This run uses the ASAP7 PDK with modified .lib files. The gates' delay, capacitance and power values were changed, so the results differ from those of the original ASAP7. The other PDK files (.lef, .gds, wire RC) are unchanged.

==> config.mk <==
export PLATFORM = asap7
export DESIGN_NAME = fifo_stream_reader_flat
export DESIGN_NICKNAME = d
export VERILOG_FILES = /design/src/rtl/fifo_stream_reader_if.sv /design/src/rtl/fifo_stream_reader.sv /design/src/flat_wrapper.sv
export SDC_FILE = /design/constraint.sdc
export NUM_CORES = 1
export LEC_CHECK = 0
export BC_NLDM_LIB_FILES = /design/modified/asap7sc7p5t_AO_RVT_FF_nldm_211120.lib /design/modified/asap7sc7p5t_INVBUF_RVT_FF_nldm_220122.lib /design/modified/asap7sc7p5t_OA_RVT_FF_nldm_211120.lib /design/modified/asap7sc7p5t_SIMPLE_RVT_FF_nldm_211120.lib /design/modified/asap7sc7p5t_SEQ_RVT_FF_nldm_220123.lib
export BUFFER_PORTS_ARGS = -buffer_cell BUFx2_ASAP7_75t_R
export CELL_PAD_IN_SITES_DETAIL_PLACEMENT = 2
export CELL_PAD_IN_SITES_GLOBAL_PLACEMENT = 2
export CORE_MARGIN = 1
export CORE_UTILIZATION = 39
export CORNER = BC
export DETAILED_ROUTE_END_ITERATION = 12
export HOLD_SLACK_MARGIN = 8.0
export PLACE_DENSITY_LB_ADDON = 0.15
export REMOVE_ABC_BUFFERS = 1
export SETUP_SLACK_MARGIN = 40.0
export SLEW_MARGIN = 10
export SYNTH_ARGS = -nofsm -noshare
export SYNTH_HDL_FRONTEND = slang
export SYNTH_SLANG_ARGS = --single-unit
==> constraint.sdc <==
# times in ps, capacitances in fF
create_clock -name i_clk -period 380 [get_ports i_clk]
set_input_delay 19 -clock i_clk [delete_from_list [all_inputs] [get_ports i_clk]]
set_output_delay 19 -clock i_clk [all_outputs]
set_load 0.5 [all_outputs]
==> src/rtl/fifo_stream_reader_if.sv <==
// Handshake bundle between a show-ahead sync FIFO, the stream reader and the
// narrow downstream consumer. The reader is the master of both sides: it pops
// the FIFO and sources the valid/ready stream.
//
// Stream handshake: a beat moves on a rising clock edge where out_valid and
// out_ready are both high. Once out_valid is raised, out_data and out_last
// hold steady until that transfer happens. The one exception is a flush, which
// withdraws the beat. out_valid never waits on out_ready.
// FIFO side: fifo_dequeue_en pops the head word on the same edge. It is only
// raised while fifo_empty is low.
interface fifo_stream_reader_if #(
    parameter int IN_WIDTH  = 64,
    parameter int OUT_WIDTH = 16
);
    logic                 fifo_empty;
    logic [IN_WIDTH-1:0]  fifo_dequeue_value;
    logic                 fifo_dequeue_en;
    logic                 out_valid;
    logic                 out_ready;
    logic [OUT_WIDTH-1:0] out_data;
    logic                 out_last;

    modport master (
        input  fifo_empty,
        input  fifo_dequeue_value,
        input  out_ready,
        output fifo_dequeue_en,
        output out_valid,
        output out_data,
        output out_last
    );

    modport slave (
        output fifo_empty,
        output fifo_dequeue_value,
        output out_ready,
        input  fifo_dequeue_en,
        input  out_valid,
        input  out_data,
        input  out_last
    );
endinterface

==> src/rtl/fifo_stream_reader.sv <==
// Drains a show-ahead sync FIFO and replays each word downstream as RATIO
// narrower beats, least-significant beat first. When the last beat of a word
// is accepted, the next word is popped in the same cycle, so back-to-back
// words stream without a bubble. IN_WIDTH must be a power-of-two multiple of
// OUT_WIDTH.
module fifo_stream_reader #(
    parameter int IN_WIDTH    = 64,
    parameter int OUT_WIDTH   = 16,
    parameter int COUNT_WIDTH = 16
) (
    input  logic                   i_clk,
    input  logic                   i_rst_n,
    input  logic                   i_flush_en,
    fifo_stream_reader_if.master   bus,
    output logic                   o_busy,
    output logic [COUNT_WIDTH-1:0] o_words_read,
    output logic                   o_dbg_state
);
    localparam int RATIO  = IN_WIDTH / OUT_WIDTH;
    localparam int BEAT_W = (RATIO > 1) ? $clog2(RATIO) : 1;
    localparam logic [BEAT_W-1:0] LAST_BEAT = BEAT_W'(RATIO - 1);

    typedef enum logic {
        ST_EMPTY = 1'b0,
        ST_HOLD  = 1'b1
    } state_t;

    state_t                 r_state;
    state_t                 w_next_state;
    logic [BEAT_W-1:0]      r_beat;
    logic [BEAT_W-1:0]      w_next_beat;
    logic [IN_WIDTH-1:0]    r_word;
    logic [COUNT_WIDTH-1:0] r_words_read;
    logic                   w_load;
    logic                   w_transfer;
    logic [OUT_WIDTH-1:0]   w_data;
    logic [OUT_WIDTH-1:0]   w_beats [RATIO];

    // Slice the held word into its beats; beat 0 is the least-significant slice.
    for (genvar g = 0; g < RATIO; g++) begin : g_split
        assign w_beats[g] = r_word[g*OUT_WIDTH +: OUT_WIDTH];
    end

    if (RATIO == 1) begin : g_single
        assign w_data = w_beats[0];
    end else begin : g_multi
        assign w_data = w_beats[r_beat];
    end

    assign w_transfer = (r_state == ST_HOLD) && bus.out_ready;

    // Next-state and pop decision. A flush beats both transfer and load.
    // A load always restarts at beat 0 in HOLD.
    always_comb begin
        w_next_state = r_state;
        w_next_beat  = r_beat;
        w_load       = 1'b0;
        if (i_flush_en) begin
            w_next_state = ST_EMPTY;
            w_next_beat  = '0;
        end else begin
            case (r_state)
                ST_EMPTY: begin
                    if (!bus.fifo_empty) begin
                        w_load = 1'b1;
                    end
                end
                ST_HOLD: begin
                    if (w_transfer) begin
                        if (r_beat != LAST_BEAT) begin
                            w_next_beat = r_beat + 1'b1;
                        end else if (!bus.fifo_empty) begin
                            w_load = 1'b1;
                        end else begin
                            w_next_state = ST_EMPTY;
                        end
                    end
                end
                default: w_next_state = ST_EMPTY;
            endcase
        end
        // While reset is held nothing may be popped, even with the FIFO
        // non-empty; the EMPTY-state load path would otherwise fire.
        if (!i_rst_n) begin
            w_load = 1'b0;
        end
        if (w_load) begin
            w_next_state = ST_HOLD;
            w_next_beat  = '0;
        end
    end

    // State, beat index, held word and pop counter registers.
    always_ff @(posedge i_clk or negedge i_rst_n) begin
        if (!i_rst_n) begin
            r_state      <= ST_EMPTY;
            r_beat       <= '0;
            r_word       <= '0;
            r_words_read <= '0;
        end else begin
            r_state <= w_next_state;
            r_beat  <= w_next_beat;
            if (w_load) begin
                r_word       <= bus.fifo_dequeue_value;
                r_words_read <= r_words_read + 1'b1;
            end
        end
    end

    assign bus.fifo_dequeue_en = w_load;
    assign bus.out_valid       = (r_state == ST_HOLD);
    assign bus.out_data        = w_data;
    assign bus.out_last        = (r_state == ST_HOLD) && (r_beat == LAST_BEAT);
    assign o_busy              = (r_state == ST_HOLD);
    assign o_words_read        = r_words_read;
    assign o_dbg_state         = r_state;

`ifndef SYNTHESIS
    a_no_pop_when_empty: assert property (@(posedge i_clk) disable iff (!i_rst_n)
        !(bus.fifo_dequeue_en && bus.fifo_empty));

    a_data_stable: assert property (@(posedge i_clk) disable iff (!i_rst_n)
        (bus.out_valid && !bus.out_ready && !i_flush_en) |=> $stable(bus.out_data));
`endif
endmodule

==> src/flat_wrapper.sv <==
// flat-port wrapper written by rule: the top's interface ports become plain ports
module fifo_stream_reader_flat 
#(
    parameter int IN_WIDTH    = 64,
    parameter int OUT_WIDTH   = 16,
    parameter int COUNT_WIDTH = 16
)
  (i_clk, i_rst_n, i_flush_en, o_busy, o_words_read, o_dbg_state, bus_fifo_empty, bus_fifo_dequeue_value, bus_out_ready, bus_fifo_dequeue_en, bus_out_valid, bus_out_data, bus_out_last);
  fifo_stream_reader_if #(.IN_WIDTH(IN_WIDTH), .OUT_WIDTH(OUT_WIDTH)) bus_i ();
  input  logic i_clk;
  input  logic i_rst_n;
  input  logic i_flush_en;
  output logic o_busy;
  output logic [COUNT_WIDTH-1:0] o_words_read;
  output logic o_dbg_state;
  input wire logic [$bits(bus_i.fifo_empty)-1:0] bus_fifo_empty;
  input wire logic [$bits(bus_i.fifo_dequeue_value)-1:0] bus_fifo_dequeue_value;
  input wire logic [$bits(bus_i.out_ready)-1:0] bus_out_ready;
  output wire logic [$bits(bus_i.fifo_dequeue_en)-1:0] bus_fifo_dequeue_en;
  output wire logic [$bits(bus_i.out_valid)-1:0] bus_out_valid;
  output wire logic [$bits(bus_i.out_data)-1:0] bus_out_data;
  output wire logic [$bits(bus_i.out_last)-1:0] bus_out_last;
  assign bus_i.fifo_empty = bus_fifo_empty;
  assign bus_i.fifo_dequeue_value = bus_fifo_dequeue_value;
  assign bus_i.out_ready = bus_out_ready;
  assign bus_fifo_dequeue_en = bus_i.fifo_dequeue_en;
  assign bus_out_valid = bus_i.out_valid;
  assign bus_out_data = bus_i.out_data;
  assign bus_out_last = bus_i.out_last;
  fifo_stream_reader #(.IN_WIDTH(IN_WIDTH), .OUT_WIDTH(OUT_WIDTH), .COUNT_WIDTH(COUNT_WIDTH)) u_core (.i_clk(i_clk), .i_rst_n(i_rst_n), .i_flush_en(i_flush_en), .bus(bus_i), .o_busy(o_busy), .o_words_read(o_words_read), .o_dbg_state(o_dbg_state));
endmodule
==> asap7_excerpts/config.mk <==
# Excerpt of asap7/config.mk
# A value set with ?= is a default, which the design's own settings replace.
export DONT_USE_CELLS          = *x1p*_ASAP7* *xp*_ASAP7*
export DONT_USE_CELLS          += SDF* ICG*
export IO_PLACER_H             ?= M4
export IO_PLACER_V             ?= M5
export MIN_ROUTING_LAYER       ?= M2
export MIN_CLK_ROUTING_LAYER   ?= M4
export MAX_ROUTING_LAYER       ?= M7
==> asap7_excerpts/tech.lef <==
# Excerpt of asap7/lef/asap7_tech_1x_201209.lef
LAYER M1
  TYPE ROUTING ;
  DIRECTION VERTICAL ;
  PITCH 0.036 ;
  WIDTH 0.018 ;
END M1
LAYER M2
  TYPE ROUTING ;
  DIRECTION HORIZONTAL ;
  WIDTH 0.018 ;
  PITCH 0.045 0.036 ;
END M2
LAYER M3
  TYPE ROUTING ;
  DIRECTION VERTICAL ;
  PITCH 0.036 ;
  WIDTH 0.018 ;
END M3
LAYER M4
  TYPE ROUTING ;
  DIRECTION HORIZONTAL ;
  PITCH 0.048 ;
  WIDTH 0.024 ;
END M4
LAYER M5
  TYPE ROUTING ;
  DIRECTION VERTICAL ;
  PITCH 0.048 ;
  WIDTH 0.024 ;
END M5
LAYER M6
  TYPE ROUTING ;
  DIRECTION HORIZONTAL ;
  PITCH 0.064 ;
  WIDTH 0.032 ;
END M6
LAYER M7
  TYPE ROUTING ;
  DIRECTION VERTICAL ;
  PITCH 0.064 ;
  WIDTH 0.032 ;
  TYPE ROUTING ;
  DIRECTION VERTICAL ;
END M7
# Excerpt of asap7/lef/asap7sc7p5t_28_R_1x_220121a.lef
SITE asap7sc7p5t
  CLASS CORE ;
  SIZE 0.054 BY 0.270 ;
END asap7sc7p5t
==> asap7_excerpts/setRC.tcl <==
# Excerpt of asap7/setRC.tcl
# Resistance in kohm and capacitance in fF, per um of wire. Final timing uses extracted values instead.
set_layer_rc -layer M2 -resistance 4.62311E-02 -capacitance 1.84542E-01
set_layer_rc -layer M3 -resistance 3.63251E-02 -capacitance 1.53955E-01
set_layer_rc -layer M4 -resistance 2.03083E-02 -capacitance 1.89434E-01
set_layer_rc -layer M5 -resistance 1.93005E-02 -capacitance 1.71593E-01
set_layer_rc -layer M6 -resistance 1.18619E-02 -capacitance 1.76146E-01
set_layer_rc -layer M7 -resistance 1.25311E-02 -capacitance 1.47030E-01
set_wire_rc -signal -resistance 3.23151E-02 -capacitance 1.73323E-01
set_wire_rc -clock -resistance 5.13971E-02 -capacitance 1.44549E-01
==> asap7_excerpts/modified/cells.lib <==
/* Modified .lib (not the original ASAP7 values) */
/* Excerpt of the modified library that the flow read. Cells: for some kinds of gate, the type with
   the most instances after synthesis (run 1). It also covers part of the worst setup path after
   layout (run 1). Delay tables are given for some arcs of that path, cut to the rows and columns
   near its slews and loads. Where several tables fit an arc's edges, the slowest sets its delay;
   tables that set no delay on this path are left out. Further tables are examples, with their first
   few index points only. All files have the units and conditions of the first. Other cells,
   attributes and tables are omitted. */
/* /design/modified/asap7sc7p5t_AO_RVT_FF_nldm_211120.lib (modified) */
library (asap7sc7p5t_AO_RVT_FF_nldm_211120) {
  delay_model : table_lookup;
  capacitive_load_unit (1,ff);
  leakage_power_unit : "1pW";
  time_unit : "1ps";
  voltage_unit : "1V";
  nom_voltage : 0.77;
  lu_table_template (delay_template_7x7_x1) {
    variable_1 : input_net_transition;
    variable_2 : total_output_net_capacitance;
  }
  power_lut_template (power_template_7x7_x1) {
    variable_1 : input_transition_time;
    variable_2 : total_output_net_capacitance;
  }
  cell (AO21x1_ASAP7_75t_R) {
    area : 0.08748;
    leakage_power () {
      value : 114.001;
    }
    pin (Y) {
      direction : output;
      function : "(A1 * A2) + (B)";
      timing () {
        related_pin : "B";
        timing_sense : positive_unate;
        timing_type : combinational;
        when : "(!A1 * A2)";
        cell_fall (delay_template_7x7_x1) {
          index_1 ("10, 20, 40");
          index_2 ("0.72, 1.44");
          values ( \
            "20.9309, 23.771", \
            "23.6461, 26.5144", \
            "27.8389, 30.8168" \
          );
        }
      }
      internal_power () {
        related_pin : "B";
        when : "(!A1 * !A2)";
        rise_power (power_template_7x7_x1) {
          index_1 ("5, 10");
          index_2 ("0.72, 1.44");
          values ( \
            "0.0697553, 0.0730369", \
            "0.0664059, 0.0691062" \
          );
        }
      }
    }
    pin (A1) {
      direction : input;
      capacitance : 0.694409;
    }
    pin (A2) {
      direction : input;
      capacitance : 0.710274;
    }
    pin (B) {
      direction : input;
      capacitance : 0.710599;
    }
  }
}
/* /design/modified/asap7sc7p5t_INVBUF_RVT_FF_nldm_220122.lib (modified) */
library (asap7sc7p5t_INVBUF_RVT_FF_nldm_211120) {
  lu_table_template (delay_template_7x7_x1) {
    variable_1 : input_net_transition;
    variable_2 : total_output_net_capacitance;
  }
  cell (BUFx2_ASAP7_75t_R) {
    area : 0.0729;
    leakage_power () {
      value : 136.556;
    }
    pin (Y) {
      direction : output;
      function : "A";
      timing () {
        related_pin : "A";
        timing_sense : positive_unate;
        timing_type : combinational;
        cell_fall (delay_template_7x7_x1) {
          index_1 ("10, 20");
          index_2 ("1.44, 2.88, 5.76");
          values ( \
            "13.3794, 15.3481, 18.7179", \
            "16.1612, 18.1377, 21.5098" \
          );
        }
      }
    }
    pin (A) {
      direction : input;
      capacitance : 0.536649;
    }
  }
  cell (BUFx3_ASAP7_75t_R) {
    area : 0.08748;
    pin (Y) {
      direction : output;
      function : "A";
      timing () {
        related_pin : "A";
        timing_sense : positive_unate;
        timing_type : combinational;
        cell_rise (delay_template_7x7_x1) {
          index_1 ("20, 40, 80");
          index_2 ("11.52, 23.04");
          values ( \
            "22.8361, 31.9919", \
            "26.181, 35.2962", \
            "30.4787, 39.6486" \
          );
        }
      }
    }
    pin (A) {
      direction : input;
      capacitance : 0.644967;
    }
  }
  cell (INVx1_ASAP7_75t_R) {
    area : 0.04374;
    leakage_power () {
      value : 41.7487;
    }
    pin (Y) {
      direction : output;
      function : "!A";
      timing () {
        related_pin : "A";
        timing_sense : negative_unate;
        timing_type : combinational;
        cell_fall (delay_template_7x7_x1) {
          index_1 ("40, 80");
          index_2 ("5.76, 11.52, 23.04");
          values ( \
            "39.7849, 59.7241, 98.5088", \
            "52.0153, 77.4311, 116.97" \
          );
        }
      }
    }
    pin (A) {
      direction : input;
      capacitance : 0.519624;
    }
  }
}
/* /design/modified/asap7sc7p5t_OA_RVT_FF_nldm_211120.lib (modified) */
library (asap7sc7p5t_OA_RVT_FF_nldm_211120) {
  lu_table_template (delay_template_7x7_x1) {
    variable_1 : input_net_transition;
    variable_2 : total_output_net_capacitance;
  }
  cell (OA211x2_ASAP7_75t_R) {
    area : 0.11664;
    leakage_power () {
      value : 242.813;
    }
    pin (Y) {
      direction : output;
      function : "(A1 * B * C) + (A2 * B * C)";
      timing () {
        related_pin : "C";
        timing_sense : positive_unate;
        timing_type : combinational;
        when : "(A1 * A2 * B)";
        cell_fall (delay_template_7x7_x1) {
          index_1 ("80, 160, 320");
          index_2 ("1.44, 2.88, 5.76");
          values ( \
            "68.4807, 72.6504, 79.0758", \
            "91.939, 96.5262, 103.537", \
            "126.971, 132.132, 140.049" \
          );
        }
      }
    }
    pin (A1) {
      direction : input;
      capacitance : 0.579048;
    }
    pin (A2) {
      direction : input;
      capacitance : 0.610348;
    }
    pin (B) {
      direction : input;
      capacitance : 0.467608;
    }
    pin (C) {
      direction : input;
      capacitance : 0.478569;
    }
  }
}
/* /design/modified/asap7sc7p5t_SIMPLE_RVT_FF_nldm_211120.lib (modified) */
library (asap7sc7p5t_SIMPLE_RVT_FF_nldm_250407) {
  lu_table_template (delay_template_7x7) {
    variable_1 : input_net_transition;
    variable_2 : total_output_net_capacitance;
  }
  power_lut_template (power_template_7x7) {
    variable_1 : input_transition_time;
    variable_2 : total_output_net_capacitance;
  }
  cell (AND3x1_ASAP7_75t_R) {
    area : 0.08748;
    cell_leakage_power : 136.702;
    leakage_power () {
      value : 136.702;
    }
    pin (Y) {
      direction : output;
      function : "(A * B * C)";
      timing () {
        related_pin : "A";
        timing_sense : positive_unate;
        timing_type : combinational;
        cell_rise (delay_template_7x7) {
          index_1 ("5, 10, 20");
          index_2 ("0.72, 1.44, 2.88");
          values ( \
            "20.6844, 24.0461, 29.7865", \
            "22.3334, 25.6764, 31.4079", \
            "25.6021, 28.9627, 34.7122" \
          );
        }
      }
    }
    pin (A) {
      direction : input;
      capacitance : 0.601056;
    }
    pin (B) {
      direction : input;
      capacitance : 0.563451;
    }
    pin (C) {
      direction : input;
      capacitance : 0.593784;
    }
  }
  cell (NAND2x1_ASAP7_75t_R) {
    area : 0.08748;
    cell_leakage_power : 110.995;
    leakage_power () {
      value : 110.995;
    }
    pin (Y) {
      direction : output;
      function : "(!A) + (!B)";
      timing () {
        related_pin : "A";
        timing_sense : negative_unate;
        timing_type : combinational;
        cell_rise (delay_template_7x7) {
          index_1 ("5, 10");
          index_2 ("0.72, 1.44");
          values ( \
            "8.29779, 10.4402", \
            "10.0516, 12.2068" \
          );
        }
      }
    }
    pin (A) {
      direction : input;
      capacitance : 1.13293;
    }
    pin (B) {
      direction : input;
      capacitance : 1.13458;
    }
  }
  cell (NOR2x1_ASAP7_75t_R) {
    area : 0.08748;
    cell_leakage_power : 81.6538;
    leakage_power () {
      value : 81.6538;
    }
    pin (Y) {
      direction : output;
      function : "(!A * !B)";
      timing () {
        related_pin : "A";
        timing_sense : negative_unate;
        timing_type : combinational;
        cell_rise (delay_template_7x7) {
          index_1 ("5, 10, 20");
          index_2 ("0.72, 1.44, 2.88");
          values ( \
            "6.10934, 7.81028, 11.1371", \
            "7.20671, 8.96194, 12.3054", \
            "8.62048, 10.7132, 14.4283" \
          );
        }
      }
      internal_power () {
        related_pin : "B";
        rise_power (power_template_7x7) {
          index_1 ("5, 10");
          index_2 ("0.72, 1.44, 2.88");
          values ( \
            "0.407944, 0.417372, 0.424954", \
            "0.397462, 0.40528, 0.415584" \
          );
        }
      }
    }
    pin (A) {
      direction : input;
      capacitance : 1.12212;
    }
    pin (B) {
      direction : input;
      capacitance : 1.13732;
    }
  }
  cell (OR4x1_ASAP7_75t_R) {
    area : 0.10206;
    cell_leakage_power : 162.53;
    leakage_power () {
      value : 162.53;
    }
    pin (Y) {
      direction : output;
      function : "(A) + (B) + (C) + (D)";
      timing () {
        related_pin : "A";
        timing_sense : positive_unate;
        timing_type : combinational;
        cell_rise (delay_template_7x7) {
          index_1 ("5, 10");
          index_2 ("0.72, 1.44");
          values ( \
            "10.1698, 12.2696", \
            "11.6229, 13.7252" \
          );
        }
      }
    }
    pin (A) {
      direction : input;
      capacitance : 0.65693;
    }
    pin (B) {
      direction : input;
      capacitance : 0.613645;
    }
    pin (C) {
      direction : input;
      capacitance : 0.612334;
    }
    pin (D) {
      direction : input;
      capacitance : 0.630443;
    }
  }
  cell (TIEHIx1_ASAP7_75t_R) {
    area : 0.04374;
    cell_leakage_power : 1.92861;
    leakage_power () {
      value : 1.92861;
    }
    pin (H) {
      direction : output;
      function : "1";
    }
  }
  cell (XNOR2x1_ASAP7_75t_R) {
    area : 0.17496;
    cell_leakage_power : 185.807;
    leakage_power () {
      value : 185.807;
    }
    pin (Y) {
      direction : output;
      function : "(A * B) + (!A * !B)";
      timing () {
        related_pin : "A";
        timing_sense : non_unate;
        timing_type : combinational;
        cell_rise (delay_template_7x7) {
          index_1 ("5, 10, 20");
          index_2 ("0.72, 1.44");
          values ( \
            "9.93396, 12.5883", \
            "12.0353, 14.6396", \
            "15.3532, 18.5818" \
          );
        }
      }
    }
    pin (A) {
      direction : input;
      capacitance : 1.47947;
    }
    pin (B) {
      direction : input;
      capacitance : 1.49533;
    }
  }
}
/* /design/modified/asap7sc7p5t_SEQ_RVT_FF_nldm_220123.lib (modified) */
library (asap7sc7p5t_SEQ_RVT_FF_nldm_220123) {
  lu_table_template (delay_template_7x7) {
    variable_1 : input_net_transition;
    variable_2 : total_output_net_capacitance;
  }
  power_lut_template (passive_power_template_7x1) {
    variable_1 : input_transition_time;
  }
  cell (DFFASRHQNx1_ASAP7_75t_R) {
    area : 0.37908;
    leakage_power () {
      value : 291.727;
    }
    pin (QN) {
      direction : output;
      function : "IQN";
      timing () {
        related_pin : "CLK";
        timing_sense : non_unate;
        timing_type : rising_edge;
        cell_rise (delay_template_7x7) {
          index_1 ("10, 20, 40");
          index_2 ("1.44, 2.88, 5.76");
          values ( \
            "33.6008, 38.2667, 46.0075", \
            "35.7674, 40.4329, 48.1761", \
            "38.9087, 43.5755, 51.3182" \
          );
        }
      }
    }
    pin (CLK) {
      direction : input;
      capacitance : 0.387427;
      internal_power () {
        when : "(!D * !RESETN * !SETN * !QN)";
        rise_power (passive_power_template_7x1) {
          index_1 ("5, 10, 20");
          values ( \
            "0.190665, 0.187906, 0.185234" \
          );
        }
      }
    }
    pin (D) {
      direction : input;
      capacitance : 0.48004;
    }
    pin (RESETN) {
      direction : input;
      capacitance : 0.61824;
    }
    pin (SETN) {
      direction : input;
      capacitance : 0.896634;
    }
    ff (IQN,IQNN) {
      clear : "!SETN";
      clocked_on : "CLK";
      next_state : "!D";
      preset : "!RESETN";
    }
  }
}
# results with the modified .lib
# Use of the excerpt's cells after synthesis (run 1)
# synth_cell_usage
cell_type	n	area_um2
AO21x1	98	8.573
DFFASRHQNx1	83	31.464
INVx1	53	2.318
NOR2x1	50	4.374
AND3x1	32	2.799
BUFx2	23	1.677
NAND2x1	18	1.575
OA211x2	16	1.866
OR4x1	9	0.919
XNOR2x1	7	1.225
BUFx3	4	0.350
TIEHIx1	1	0.044
other types (15)	37	4.345
total	431	61.528

# Slew, load and delay along the final worst setup path (run 1)
# Extracted parasitics: loads include the wires, and delays are computed at the effective capacitance, not at the whole load.
# layout_path_start
kind	register to output
launch_clk_at_ps	40.0
# layout_path_arcs
cell_type	arc	edge_in_out	input_wire_delay_ps	input_slew_ps	fanout	load_cap_fF	cell_delay_ps	out_arrival_ps
DFFASRHQNx1	CLK->QN	rise->rise	0.0	13.2	2	2.93	39.0	79.0
BUFx3	A->Y	rise->rise	0.1	22.4	21	21.38	29.1	108.2
INVx1	A->Y	rise->fall	1.7	44.4	16	12.89	64.7	174.7
OA211x2	C->Y	fall->fall	3.5	106.8	1	1.01	75.0	253.2
AO21x1	B->Y	fall->fall	0.1	17.1	1	0.84	23.3	276.6
BUFx2	A->Y	fall->fall	0.1	11.1	1	0.75	12.7	289.5
# layout_path_end
t_arrival_ps	289.6
required_time_ps	361.0
path_slack_ps	71.4

# results with the modified .lib
==> flow_metrics.env, run 1 <==
export IMPL_tritoncts="done"
export IMPL_start_util_pct=39.54
export IMPL_maxCapViolCount=0
export IMPL_core_region_area_um2=155.6
export IMPL_ant_nets=0
export IMPL_critPathTopFamily="buffers and inverters"
export IMPL_hold_viol=0
export IMPL_p_sw_mw=0.2449
export IMPL_slowest_stage="OA211x2"
export IMPL_synth_top_area_cell="DFFASRHQNx1"
export IMPL_firstDrtPassIters=4
export IMPL_cts_buffers_inserted=9
export IMPL_power_frac_comb_pct=34.4
export IMPL_final_fill_count=1152
export IMPL_yosysWarningCount=1
export IMPL_nets=774
export IMPL_rows=46
export IMPL_wl_per_cell_um=2.015
export IMPL_p_int_mw=0.3833
export IMPL_routedLengthm2_um=596
export IMPL_rr_worst_depth=8
export IMPL_reg2reg_setup_slack_ps=124
export IMPL_async_flop_share_pct=100.0
export IMPL_drive_above_1_share_pct=37.01
export IMPL_gp_congestion=0.5464
export IMPL_p_per_area_nw_per_um2=7625
export IMPL_finClkSkew_ps=2.595
export IMPL_grt_overflow=0
export IMPL_holdCritPathClass="input pin to flop"
export IMPL_clockRootBuffer="BUFx4"
export IMPL_drc_errors=0
export IMPL_setup_viol_count_final=0
export IMPL_clock_sinks=83
export IMPL_port_buffers=105
export IMPL_grt_max_degree=84
export IMPL_die_h_um=14.56
export IMPL_cp_data_required_time_ps=361
export IMPL_grtUsageTotal_pct=9.674
export IMPL_swShare_pct=38.98
export IMPL_outcome="finished, final reports clean"
export IMPL_synth_avg_cell_area_um2=0.1428
export IMPL_synthTopCellsByCount="AO21x1, DFFASRHQNx1, INVx1, NOR2x1, AND3x1"
export IMPL_routed_wl_um=1612
export IMPL_yosysUniqueCellTypes=27
export IMPL_max_freq_mhz=3241
export IMPL_netlist_instances=431
export IMPL_cp_max_fo=21
export IMPL_dieArea_um2=212.0
export IMPL_finalMaxSlewViolations=0
export IMPL_die_x_um=14.56
export IMPL_hold_ws_ps=12.52
export IMPL_grt_pass1_vias=5201
export IMPL_min_delay_path_depth=4
export IMPL_clkSlewWorstSetupHoldPaths_ps=13
export IMPL_finalCritPeriodShare_pct=81.20
export IMPL_synthToLayoutAreaGrowth_pct=33.91
export IMPL_synth_most_common_cell="AO21x1"
export IMPL_seq_area_um2=31.46
export IMPL_crit_chain="BUFx3 > INVx1 > OA211x2 > AO21x1 > BUFx2"
export IMPL_critPathKind="flop to primary output"
export IMPL_cp_num_buf_inv=3
export IMPL_period_needed_ps=308.6
export IMPL_power_frac_seq_pct=39.1
export IMPL_cts_buffer_depth=2
export IMPL_multi_input_area_um2=25.06
export IMPL_final_area_um2=82.39
export IMPL_p_clk_share_pct=26.5
export IMPL_cts_max_level=3
export IMPL_yosysSeqAreaShare_pct=51.14
export IMPL_cts_repair_resized=0
export IMPL_ir_worst_vdd_mv=2.031
export IMPL_leakage_nw=61.81
export IMPL_wl_m3_um=814
export IMPL_cp_end_kind="primary output"
export IMPL_drt_initial_drc_count=115
export IMPL_wl_m4_um=132
export IMPL_max_stage_delay_ps=75
export IMPL_crit_cells=5
export IMPL_num_vias=4990
export IMPL_clkLatencyLatePin_ps=41
export IMPL_ys_ff_latch=83
export IMPL_worst_setup_path_start_kind="flop"
export IMPL_setup_tns_ps=0
export IMPL_tightest_slew_ps=153.9
export IMPL_num_antenna_cells=0
export IMPL_viasPerCell=6.238
export IMPL_cp_arrival_ps=290
export IMPL_synth_area_leaders="DFFASRHQNx1, AO21x1, NOR2x1, AND3x1, INVx1"
export IMPL_ios=106
export IMPL_yosysTopAreaCellShare_pct=51.14
export IMPL_rsz0062_at_grt="no"
export IMPL_dpl_hpwl_um=982.4
export IMPL_postPlaceCellArea_um2=73.60
export IMPL_grt_pass1_wl_um=2596
export IMPL_yosys_most_used_dff="DFFASRHQNx1"
export IMPL_slew_headroom_pct=51.90
export IMPL_syn_area_um2=61.53
[logic make-up after synthesis]
kind of cell              after synthesis  share of synthesized area, %
AOI/OAI and AO/OA                     123                         18.58
and+or+nand+nor                       125                         18.34
DFF                                    83                         51.14
xor gates and xnor gates               14                         3.815
buffers and inverters                  85                         8.057
other                                   1                       0.07109
[placed cells by master (no fill, tap or decap)]
cell	Yosys	routed
OR5x1	1	1
NOR3x1	1	1
NAND2x2	1	1
INVx1	53	54
NOR2x1	50	50
INVx2	1	1
OA22x2	1	1
OAI21x1	2	2
INVx3	0	1
NAND2x1	18	18
XOR2x2	1	1
AO21x2	2	2
XNOR2x2	6	6
BUFx3	4	5
XNOR2x1	7	7
OR4x1	9	9
NOR2x2	1	1
BUFx6f	3	4
BUFx2	23	205
OR3x1	8	8
OA21x2	4	4
BUFx4	0	9
TIEHIx1	1	83
DFFASRHQNx1	83	83
OA211x2	16	16
BUFx8	0	1
AND2x2	4	4
AND3x1	32	32
AO21x1	98	98
[metal layers]
metal	part of all wire, %	GRT usage, %
M7	0	0
M6	0	0
M3	50	20.42
M5	4.3	3.543
M2	37	20.64
M4	8.2	2.498
[layout make-up]
class | instances | area share (%)
Clock buffer | 12 | 1.681
Clock inverter | 2 | 0.1416
Inverter | 54 | 2.884
Multi-Input combinational cell | 262 | 30.42
Sequential cell | 83 | 38.19
Tap cell | 92 | 3.256
Tie cell | 83 | 4.406
Timing Repair Buffer | 212 | 19.02
[metrics by stage]
stage	power [mW]	cells	setup WS, ps	utilization, %
CTS	0.6305	798	71.36	52.86
detailed placement	0.4416	686	116.2	47.30
global placement	0.4367	686	118.4	47.30
floorplan	0.3700	482	-168.7	-
finish	0.6282	800	71.44	52.95
global route	0.6608	800	59.80	52.95
[registers in the layout, summed over array words and instances, names as in the netlist]
name	flops
u_core.r_word	64
u_core.o_words_read	16
u_core.r_beat	2
u_core.bus.out_valid	1
[worst register-to-register path: stages (launching register included)]
cell and delay (ps):
DFFASRHQNx1 39, NOR2x2 12, AO21x2 24, BUFx3 29
NAND2x2 20, INVx2 39, BUFx6f 38, NOR2x1 24
AO21x1 18
[what timing repair did]
item	CTS	global route
setup buffers	0	0
setup endpoints to repair	0	0
endpoints found under the hold margin	129	2
hold buffers	98	2
[final timing paths]
path / start / end
max: u_core.r_beat[0] / bus_out_data[12]
min: i_flush_en / u_core.r_beat[1]
max reg2reg: u_core.r_beat[0] / u_core.r_word[28]
min reg2reg: u_core.o_words_read[15] / u_core.o_words_read[15]
max in group asynchronous: i_rst_n / u_core.r_word[24]
min in group asynchronous: i_rst_n / u_core.r_word[38]
[power by group through the flow]
stage	combinational, mW	sequential, mW	clock [mW]
2_1_floorplan	0.125	0.245	0
3_3_place_gp	0.190	0.247	0
3_5_place_dp	0.193	0.249	0
4_1_cts	0.214	0.246	0.171
5_1_grt	0.231	0.250	0.180
6_report	0.216	0.246	0.167
Note: power is estimated with default switching activity, not from simulation.
==> inputs of run 2 (changes only) <==
Settings changed: ABC_AREA set to 1, CORE_UTILIZATION 39 to 33.
Clock period 380 ps to 260 ps, I/O delays scaled along.
# results with the modified .lib
==> run 2 against run 1 <==
Against the previous run:
- wire length grew 9.7%
- combinational power grew 86%
- via count grew 5.1%
- clock-buffer cell count grew 1
- clock skew is essentially flat
- power grew 71%
- non-clock buffer count grew 76
- clock power grew 65%
- synthesized cell count grew 3.7%
- global-route usage shrank 1.2 points
- largest cell class unchanged
==> flow_metrics.env, run 2 <==
export IMPL_outcome="finished, final reports clean"
export IMPL_grt_max_degree=84
export IMPL_cp_data_required_time_ps=247
export IMPL_leakage_nw=69.79
export IMPL_synth_comb_area_leader="simple AND/OR/NAND/NOR gates"
export IMPL_yosys_most_used_dff="DFFASRHQNx1"
export IMPL_die_x_um=16.00
export IMPL_use_m2_pct=18.02
export IMPL_hold_ws_ps=9.941
export IMPL_setup_ws_ps=47.23
export IMPL_firstDrtPassIters=2
export IMPL_crit_start="u_core.r_beat[0]"
export IMPL_slew_headroom_pct=70.65
export IMPL_pre_cts_ws_ps=45.01
export IMPL_top_register="u_core.r_word"
export IMPL_num_antenna_cells=0
export IMPL_m3_usage_pct=17.85
export IMPL_instances_no_fill=910
export IMPL_yosysSeqAreaShare_pct=48.66
export IMPL_finalCritPeriodShare_pct=81.84
export IMPL_yosysWarningCount=1
export IMPL_largest_register_ffs=64
export IMPL_cp_num_buf_inv=3
export IMPL_start_util_pct=33.71
export IMPL_synthXorXnorAreaFrac_pct=1.826
export IMPL_max_freq_mhz=4700
export IMPL_grt_overflow=0
export IMPL_routed_wl_um=1768
export IMPL_p_clk_share_pct=25.5
export IMPL_netlist_instances=447
export IMPL_rr_worst_depth=9
export IMPL_mostFrequentLayoutCell="BUFx2"
export IMPL_ios=106
export IMPL_viasPerCell=5.762
export IMPL_reg2reg_setup_slack_ps=48
export IMPL_p_int_mw=0.6319
export IMPL_max_stage_delay_ps=37
export IMPL_critPathTopFamily="buffers and inverters"
export IMPL_cp_arrival_ps=200
export IMPL_yosys_area_share_adder_pct=0
export IMPL_cts_max_level=3
export IMPL_grtUsageTotal_pct=8.473
export IMPL_synth_avg_cell_area_um2=0.1447
export IMPL_ant_nets=0
export IMPL_wl_per_cell_um=1.943
export IMPL_clkLatencyLatePin_ps=41
export IMPL_power_frac_seq_pct=37.2
export IMPL_grt_pass1_vias=5533
export IMPL_setup_tns_ps=0
export IMPL_die_h_um=16.00
export IMPL_finClkSkew_ps=2.593
export IMPL_cp_end_kind="primary output"
export IMPL_cpMostUsedCell="NOR2x2"
export IMPL_crit_cells=6
export IMPL_post_place_cells=718
export IMPL_power_frac_comb_pct=37.3
export IMPL_p_per_area_nw_per_um2=11640
export IMPL_period_needed_ps=212.8
export IMPL_yosysUniqueCellTypes=26
export IMPL_tritoncts="done"
export IMPL_drive_above_1_share_pct=41.34
export IMPL_rr_endpoint="u_core.r_word[30]"
export IMPL_crit_path_end="bus_fifo_dequeue_en"
export IMPL_drt_initial_drc_count=116
export IMPL_clock_sinks=83
export IMPL_rsz0062_at_grt="no"
export IMPL_syn_area_um2=64.66
export IMPL_nets=872
export IMPL_crit_chain="BUFx3 > NOR2x2 > AOI21x1 > NOR2x2 > BUFx6f > BUFx2"
export IMPL_port_buffers=105
export IMPL_synthTopCellsByCount="NOR2x1, DFFASRHQNx1, AO21x1, INVx1, NAND2x1"
export IMPL_cts_buffer_depth=2
export IMPL_setup_viol_count_final=0
export IMPL_drc_errors=0
export IMPL_dieArea_um2=255.9
export IMPL_gp_congestion=0.5358
export IMPL_finalMaxSlewViolations=0
export IMPL_synthToLayoutAreaGrowth_pct=42.80
export IMPL_yosys_area_share_simple_pct=22.12
export IMPL_holdCritPathClass="input pin to flop"
export IMPL_dpl_hpwl_um=1090
export IMPL_maxCapViolCount=0
export IMPL_synth_compound_area_share_pct=18.96
export IMPL_timing_rr_start="u_core.r_beat[0]"
export IMPL_swShare_pct=41.21
export IMPL_hold_viol=0
export IMPL_synth_most_common_cell="NOR2x1"
export IMPL_core_region_area_um2=191.8
export IMPL_synth_area_leaders="DFFASRHQNx1, NOR2x1, AO21x1, NAND2x1, AOI21x1"
export IMPL_num_vias=5243
export IMPL_critPathKind="flop to primary output"
export IMPL_grt_pass1_wl_um=2781
export IMPL_worst_setup_path_start_kind="flop"
export IMPL_cts_buffers_inserted=9
export IMPL_top_usage_layer="M2"
export IMPL_async_flop_share_pct=100.0
export IMPL_synth_top_area_cell="DFFASRHQNx1"
export IMPL_slowest_stage="DFFASRHQNx1"
export IMPL_p_sw_mw=0.4429
export IMPL_rows=51
export IMPL_tightest_slew_ps=93.93
export IMPL_final_fill_count=1367
export IMPL_clkSlewWorstSetupHoldPaths_ps=15
export IMPL_ir_worst_vdd_mv=3.199
export IMPL_layout_common_cells="BUFx2, NOR2x1, DFFASRHQNx1, TIEHIx1, AO21x1"
export IMPL_clockRootBuffer="BUFx4"
export IMPL_yosysTopAreaCellShare_pct=48.66
export IMPL_ys_ff_latch=83
export IMPL_use_m4_pct=2.072
export IMPL_cp_max_fo=41
-- run 2: cell types whose count changed in the layout (fill, tap and decap cells not counted), sizes merged, moves of 13 or more --
cell / change
XNOR2: -13
NAND2: +19
NOR2: +47
AO22: +16
AO21: -18
AOI21: +21
AND3: -30
BUF: +77
OA211: -16
-- run 2: kinds of logic after synthesis --
| group | Yosys count |
|---|---|
| and+or+nand+nor | 149 |
| AOI/OAI and AO/OA | 124 |
| DFF | 83 |
| buffers and inverters | 83 |
| xor gates and xnor gates | 7 |
| other | 1 |
-- run 2: worst min-delay path, stage by stage --
cell and delay (ps):
BUFx2 9, BUFx2 11, BUFx2 11, AO21x1 18
-- run 2: what timing repair did --
action | in CTS | in global routing
hold buffers | 148 | 21
setup buffers | 2 | 3
gates cloned | 2 | 0
setup endpoints to repair | 17 | 29
resized for setup | 8 | 8
endpoints found under the hold margin | 150 | 101
pin swaps | 1 | 2
-- run 2: stage by stage --
step                      util (%)  cell area [um2]  total power, mW
after floorplan                  -            65.39           0.6189
after global placement       40.13            76.98           0.7249
after detailed placement     40.13            76.98           0.7311
after CTS                    46.98            90.13            1.071
after global routing         48.13            92.34            1.129
final                        48.13            92.34            1.075
-- run 2: final cells by class --
cell class	instances	area [um2]	area share [%]
well taps	102	2.974	3.221
inverters	56	2.785	3.016
clock buffers	13	1.560	1.690
multi-input cells	282	28.12	30.46
clock inverters	3	0.2187	0.2369
flip-flops and latches	83	31.46	34.08
repair buffers	288	21.58	23.37
tie cells	83	3.630	3.932
-- run 2: worst min path at each step --
stage / to / cells past startpoint / start
final: u_core.r_word[49] / 4 / bus_fifo_dequeue_value[49]
after global routing: u_core.r_word[29] / 4 / bus_fifo_dequeue_value[29]
after CTS: u_core.r_word[49] / 2 / i_rst_n
after detailed placement: u_core.r_word[38] / 2 / bus_fifo_dequeue_value[38]
after global placement: u_core.r_word[30] / 2 / bus_fifo_dequeue_value[30]
after floorplan: u_core.bus.out_valid / 0 / i_rst_n
-- run 2: per-layer routing --
metal | up-vias | wire [um]
M1 | 2039 | -
M2 | 2939 | 702
M3 | 200 | 904
M4 | 65 | 87
M5 | 0 | 75
M6 | 0 | 0
M7 | - | 0
-- run 2: power by group through the flow --
stage	clock network, mW	logic, mW	registers (mW)
after detailed placement	0	0.326	0.405
after CTS	0.281	0.390	0.400
final	0.275	0.401	0.400
after global placement	0	0.322	0.403
after floorplan	0	0.222	0.396
after global routing	0.295	0.428	0.406
==> inputs of run 3 (changes only) <==
Clock period 260 ps to 190 ps, I/O delays scaled along.
# results with the modified .lib
==> run 3 against run 2 <==
Against the previous run:
- largest power group unchanged
- clock skew increased by 0.92 ps
- critical endpoint is now bus_out_data[13]
- via count up 17%
- the run now ends with setup timing unresolved
- power is 53% higher
- first-iteration DRC count shrank 51%
- highest routed layer unchanged
==> flow_metrics.env, run 3 (same netlist as run 2, synthesis figures left out) <==
export IMPL_critPathKind="flop to primary output"
export IMPL_hold_viol=0
export IMPL_tightest_slew_ps=128.7
export IMPL_tritoncts="done"
export IMPL_drc_errors=0
export IMPL_largest_register_ffs=64
export IMPL_port_buffers=105
export IMPL_finalCritPeriodShare_pct=105.3
export IMPL_max_freq_mhz=4999
export IMPL_dieArea_um2=255.9
export IMPL_rr_worst_depth=11
export IMPL_routed_wl_um=2451
export IMPL_setup_ws_ps=-10.02
export IMPL_layout_common_cells="BUFx2, DFFASRHQNx1, TIEHIx1, AO21x1, NOR2x2"
export IMPL_cp_max_fo=8
export IMPL_pre_cts_ws_ps=6.348
export IMPL_cts_buffers_inserted=9
export IMPL_leakage_nw=102.0
export IMPL_ios=106
export IMPL_clockRootBuffer="BUFx4"
export IMPL_setup_viol_count_final=16
export IMPL_rows=51
export IMPL_timing_rr_start="u_core.r_beat[0]"
export IMPL_maxCapViolCount=0
export IMPL_rsz0062_at_grt="yes"
export IMPL_start_util_pct=33.71
export IMPL_core_region_area_um2=191.8
export IMPL_worst_setup_path_start_kind="flop"
export IMPL_die_x_um=16.00
export IMPL_finalMaxSlewViolations=0
export IMPL_dpl_hpwl_um=1061
export IMPL_synthToLayoutAreaGrowth_pct=70.06
export IMPL_clock_sinks=83
export IMPL_holdCritPathClass="input pin to flop"
export IMPL_final_area_um2=110.0
export IMPL_reg2reg_setup_slack_ps=2
export IMPL_min_delay_start="bus_out_ready"
export IMPL_ant_nets=0
export IMPL_drt_initial_drc_count=57
export IMPL_wl_per_cell_um=2.461
export IMPL_cp_end_kind="primary output"
export IMPL_ir_worst_vdd_mv=3.883
export IMPL_grt_overflow=0
export IMPL_grt_pass1_vias=5845
export IMPL_clkSlewWorstSetupHoldPaths_ps=17
export IMPL_cp_arrival_ps=191
export IMPL_period_needed_ps=200.0
export IMPL_wl_m4_um=150
export IMPL_cts_buffer_depth=2
export IMPL_min_delay_path_depth=4
export IMPL_clkLatencyLatePin_ps=42
export IMPL_cts_max_level=3
export IMPL_drive_above_1_share_pct=56.15
export IMPL_nets=958
export IMPL_mostFrequentLayoutCell="BUFx2"
export IMPL_postPlaceCellArea_um2=77.83
export IMPL_hold_ws_ps=12.30
export IMPL_viasPerCell=6.176
export IMPL_p_per_area_nw_per_um2=14970
export IMPL_finClkSkew_ps=3.509
export IMPL_wl_m3_um=1356
export IMPL_firstDrtPassIters=3
export IMPL_die_h_um=16.00
export IMPL_rr_endpoint="u_core.o_words_read[10]"
export IMPL_grt_pass1_wl_um=3195
export IMPL_num_antenna_cells=0
export IMPL_final_fill_count=1356
export IMPL_grtUsageTotal_pct=9.848
export IMPL_violations="setup timing"
export IMPL_outcome="finished with violations"
export IMPL_cp_data_required_time_ps=181
export IMPL_holdPathEnd="u_core.r_beat[0]"
export IMPL_grt_max_degree=84
export IMPL_top_register="u_core.r_word"
export IMPL_slew_headroom_pct=59.77
export IMPL_routedLengthm2_um=865
export IMPL_num_vias=6151
export IMPL_gp_congestion=0.5393
-- run 3: layout make-up --
class	instances	area (um2)	share of cell area, %
clock buffers	11	1.210	1.101
clock inverters	5	0.6124	0.5569
well taps	102	2.974	2.705
multi-input cells	281	32.62	29.66
repair buffers	375	34.88	31.72
flip-flops and latches	83	31.46	28.61
inverters	56	2.581	2.347
tie cells	83	3.630	3.302
-- run 3: how the worst max path moves through the flow --
stage                           from                     end  slack (ps)
detailed placement  u_core.r_beat[0]         bus_out_data[6]           6
finish              u_core.r_beat[0]        bus_out_data[13]         -10
global route        u_core.r_beat[0]         bus_out_data[1]         -18
global placement    u_core.r_beat[0]         bus_out_data[6]           8
CTS                 u_core.r_beat[0]         bus_out_data[6]          -7
floorplan           u_core.r_beat[0]  u_core.o_words_read[7]        -225
-- run 3: timing repair --
action / 4_1_cts / 5_1_grt
gates resized for setup: 153 / 50
setup buffers: 21 / 15
cloned: 15 / 5
hold buffers: 156 / 43
pin swaps: 42 / 29
hold endpoints to repair: 150 / 43
endpoints found under the setup margin: 101 / 102
-- run 3: report_power, final --
| part | leakage (nW) | switching, mW | internal, mW |
|---|---|---|---|
| Sequential | 14.5 | 0.186 | 0.417 |
| Combinational | 85.6 | 0.332 | 0.355 |
| Clock | 1.86 | 0.216 | 0.140 |
| Total | 102 | 0.734 | 0.912 |
-- run 3: metal layers --
metal / GRT usage, % / share of wire, %
M2: 20.91 / 35
M3: 21.75 / 55
M6: 0 / 0
M4: 2.041 / 6.1
M5: 2.841 / 3.2
M7: 0 / 0
-- run 3: worst max-delay path, stage by stage (launching register included) --
cell and delay (ps):
DFFASRHQNx1 38, BUFx3 16, INVx6 10, NOR2x2 17, AO22x2 32, AO21x1 22, BUFx3 12
-- run 3: through the flow --
stage	power, mW	utilization [%]	setup TNS [ps]	instances
6_report	1.646	57.32	-137.9	996
5_1_grt	1.711	57.32	-352.9	996
4_1_cts	1.539	53.22	-88.76	933
3_5_place_dp	1.004	40.57	0	725
3_3_place_gp	0.9946	40.57	0	725
2_1_floorplan	0.8469	-	-14594	502
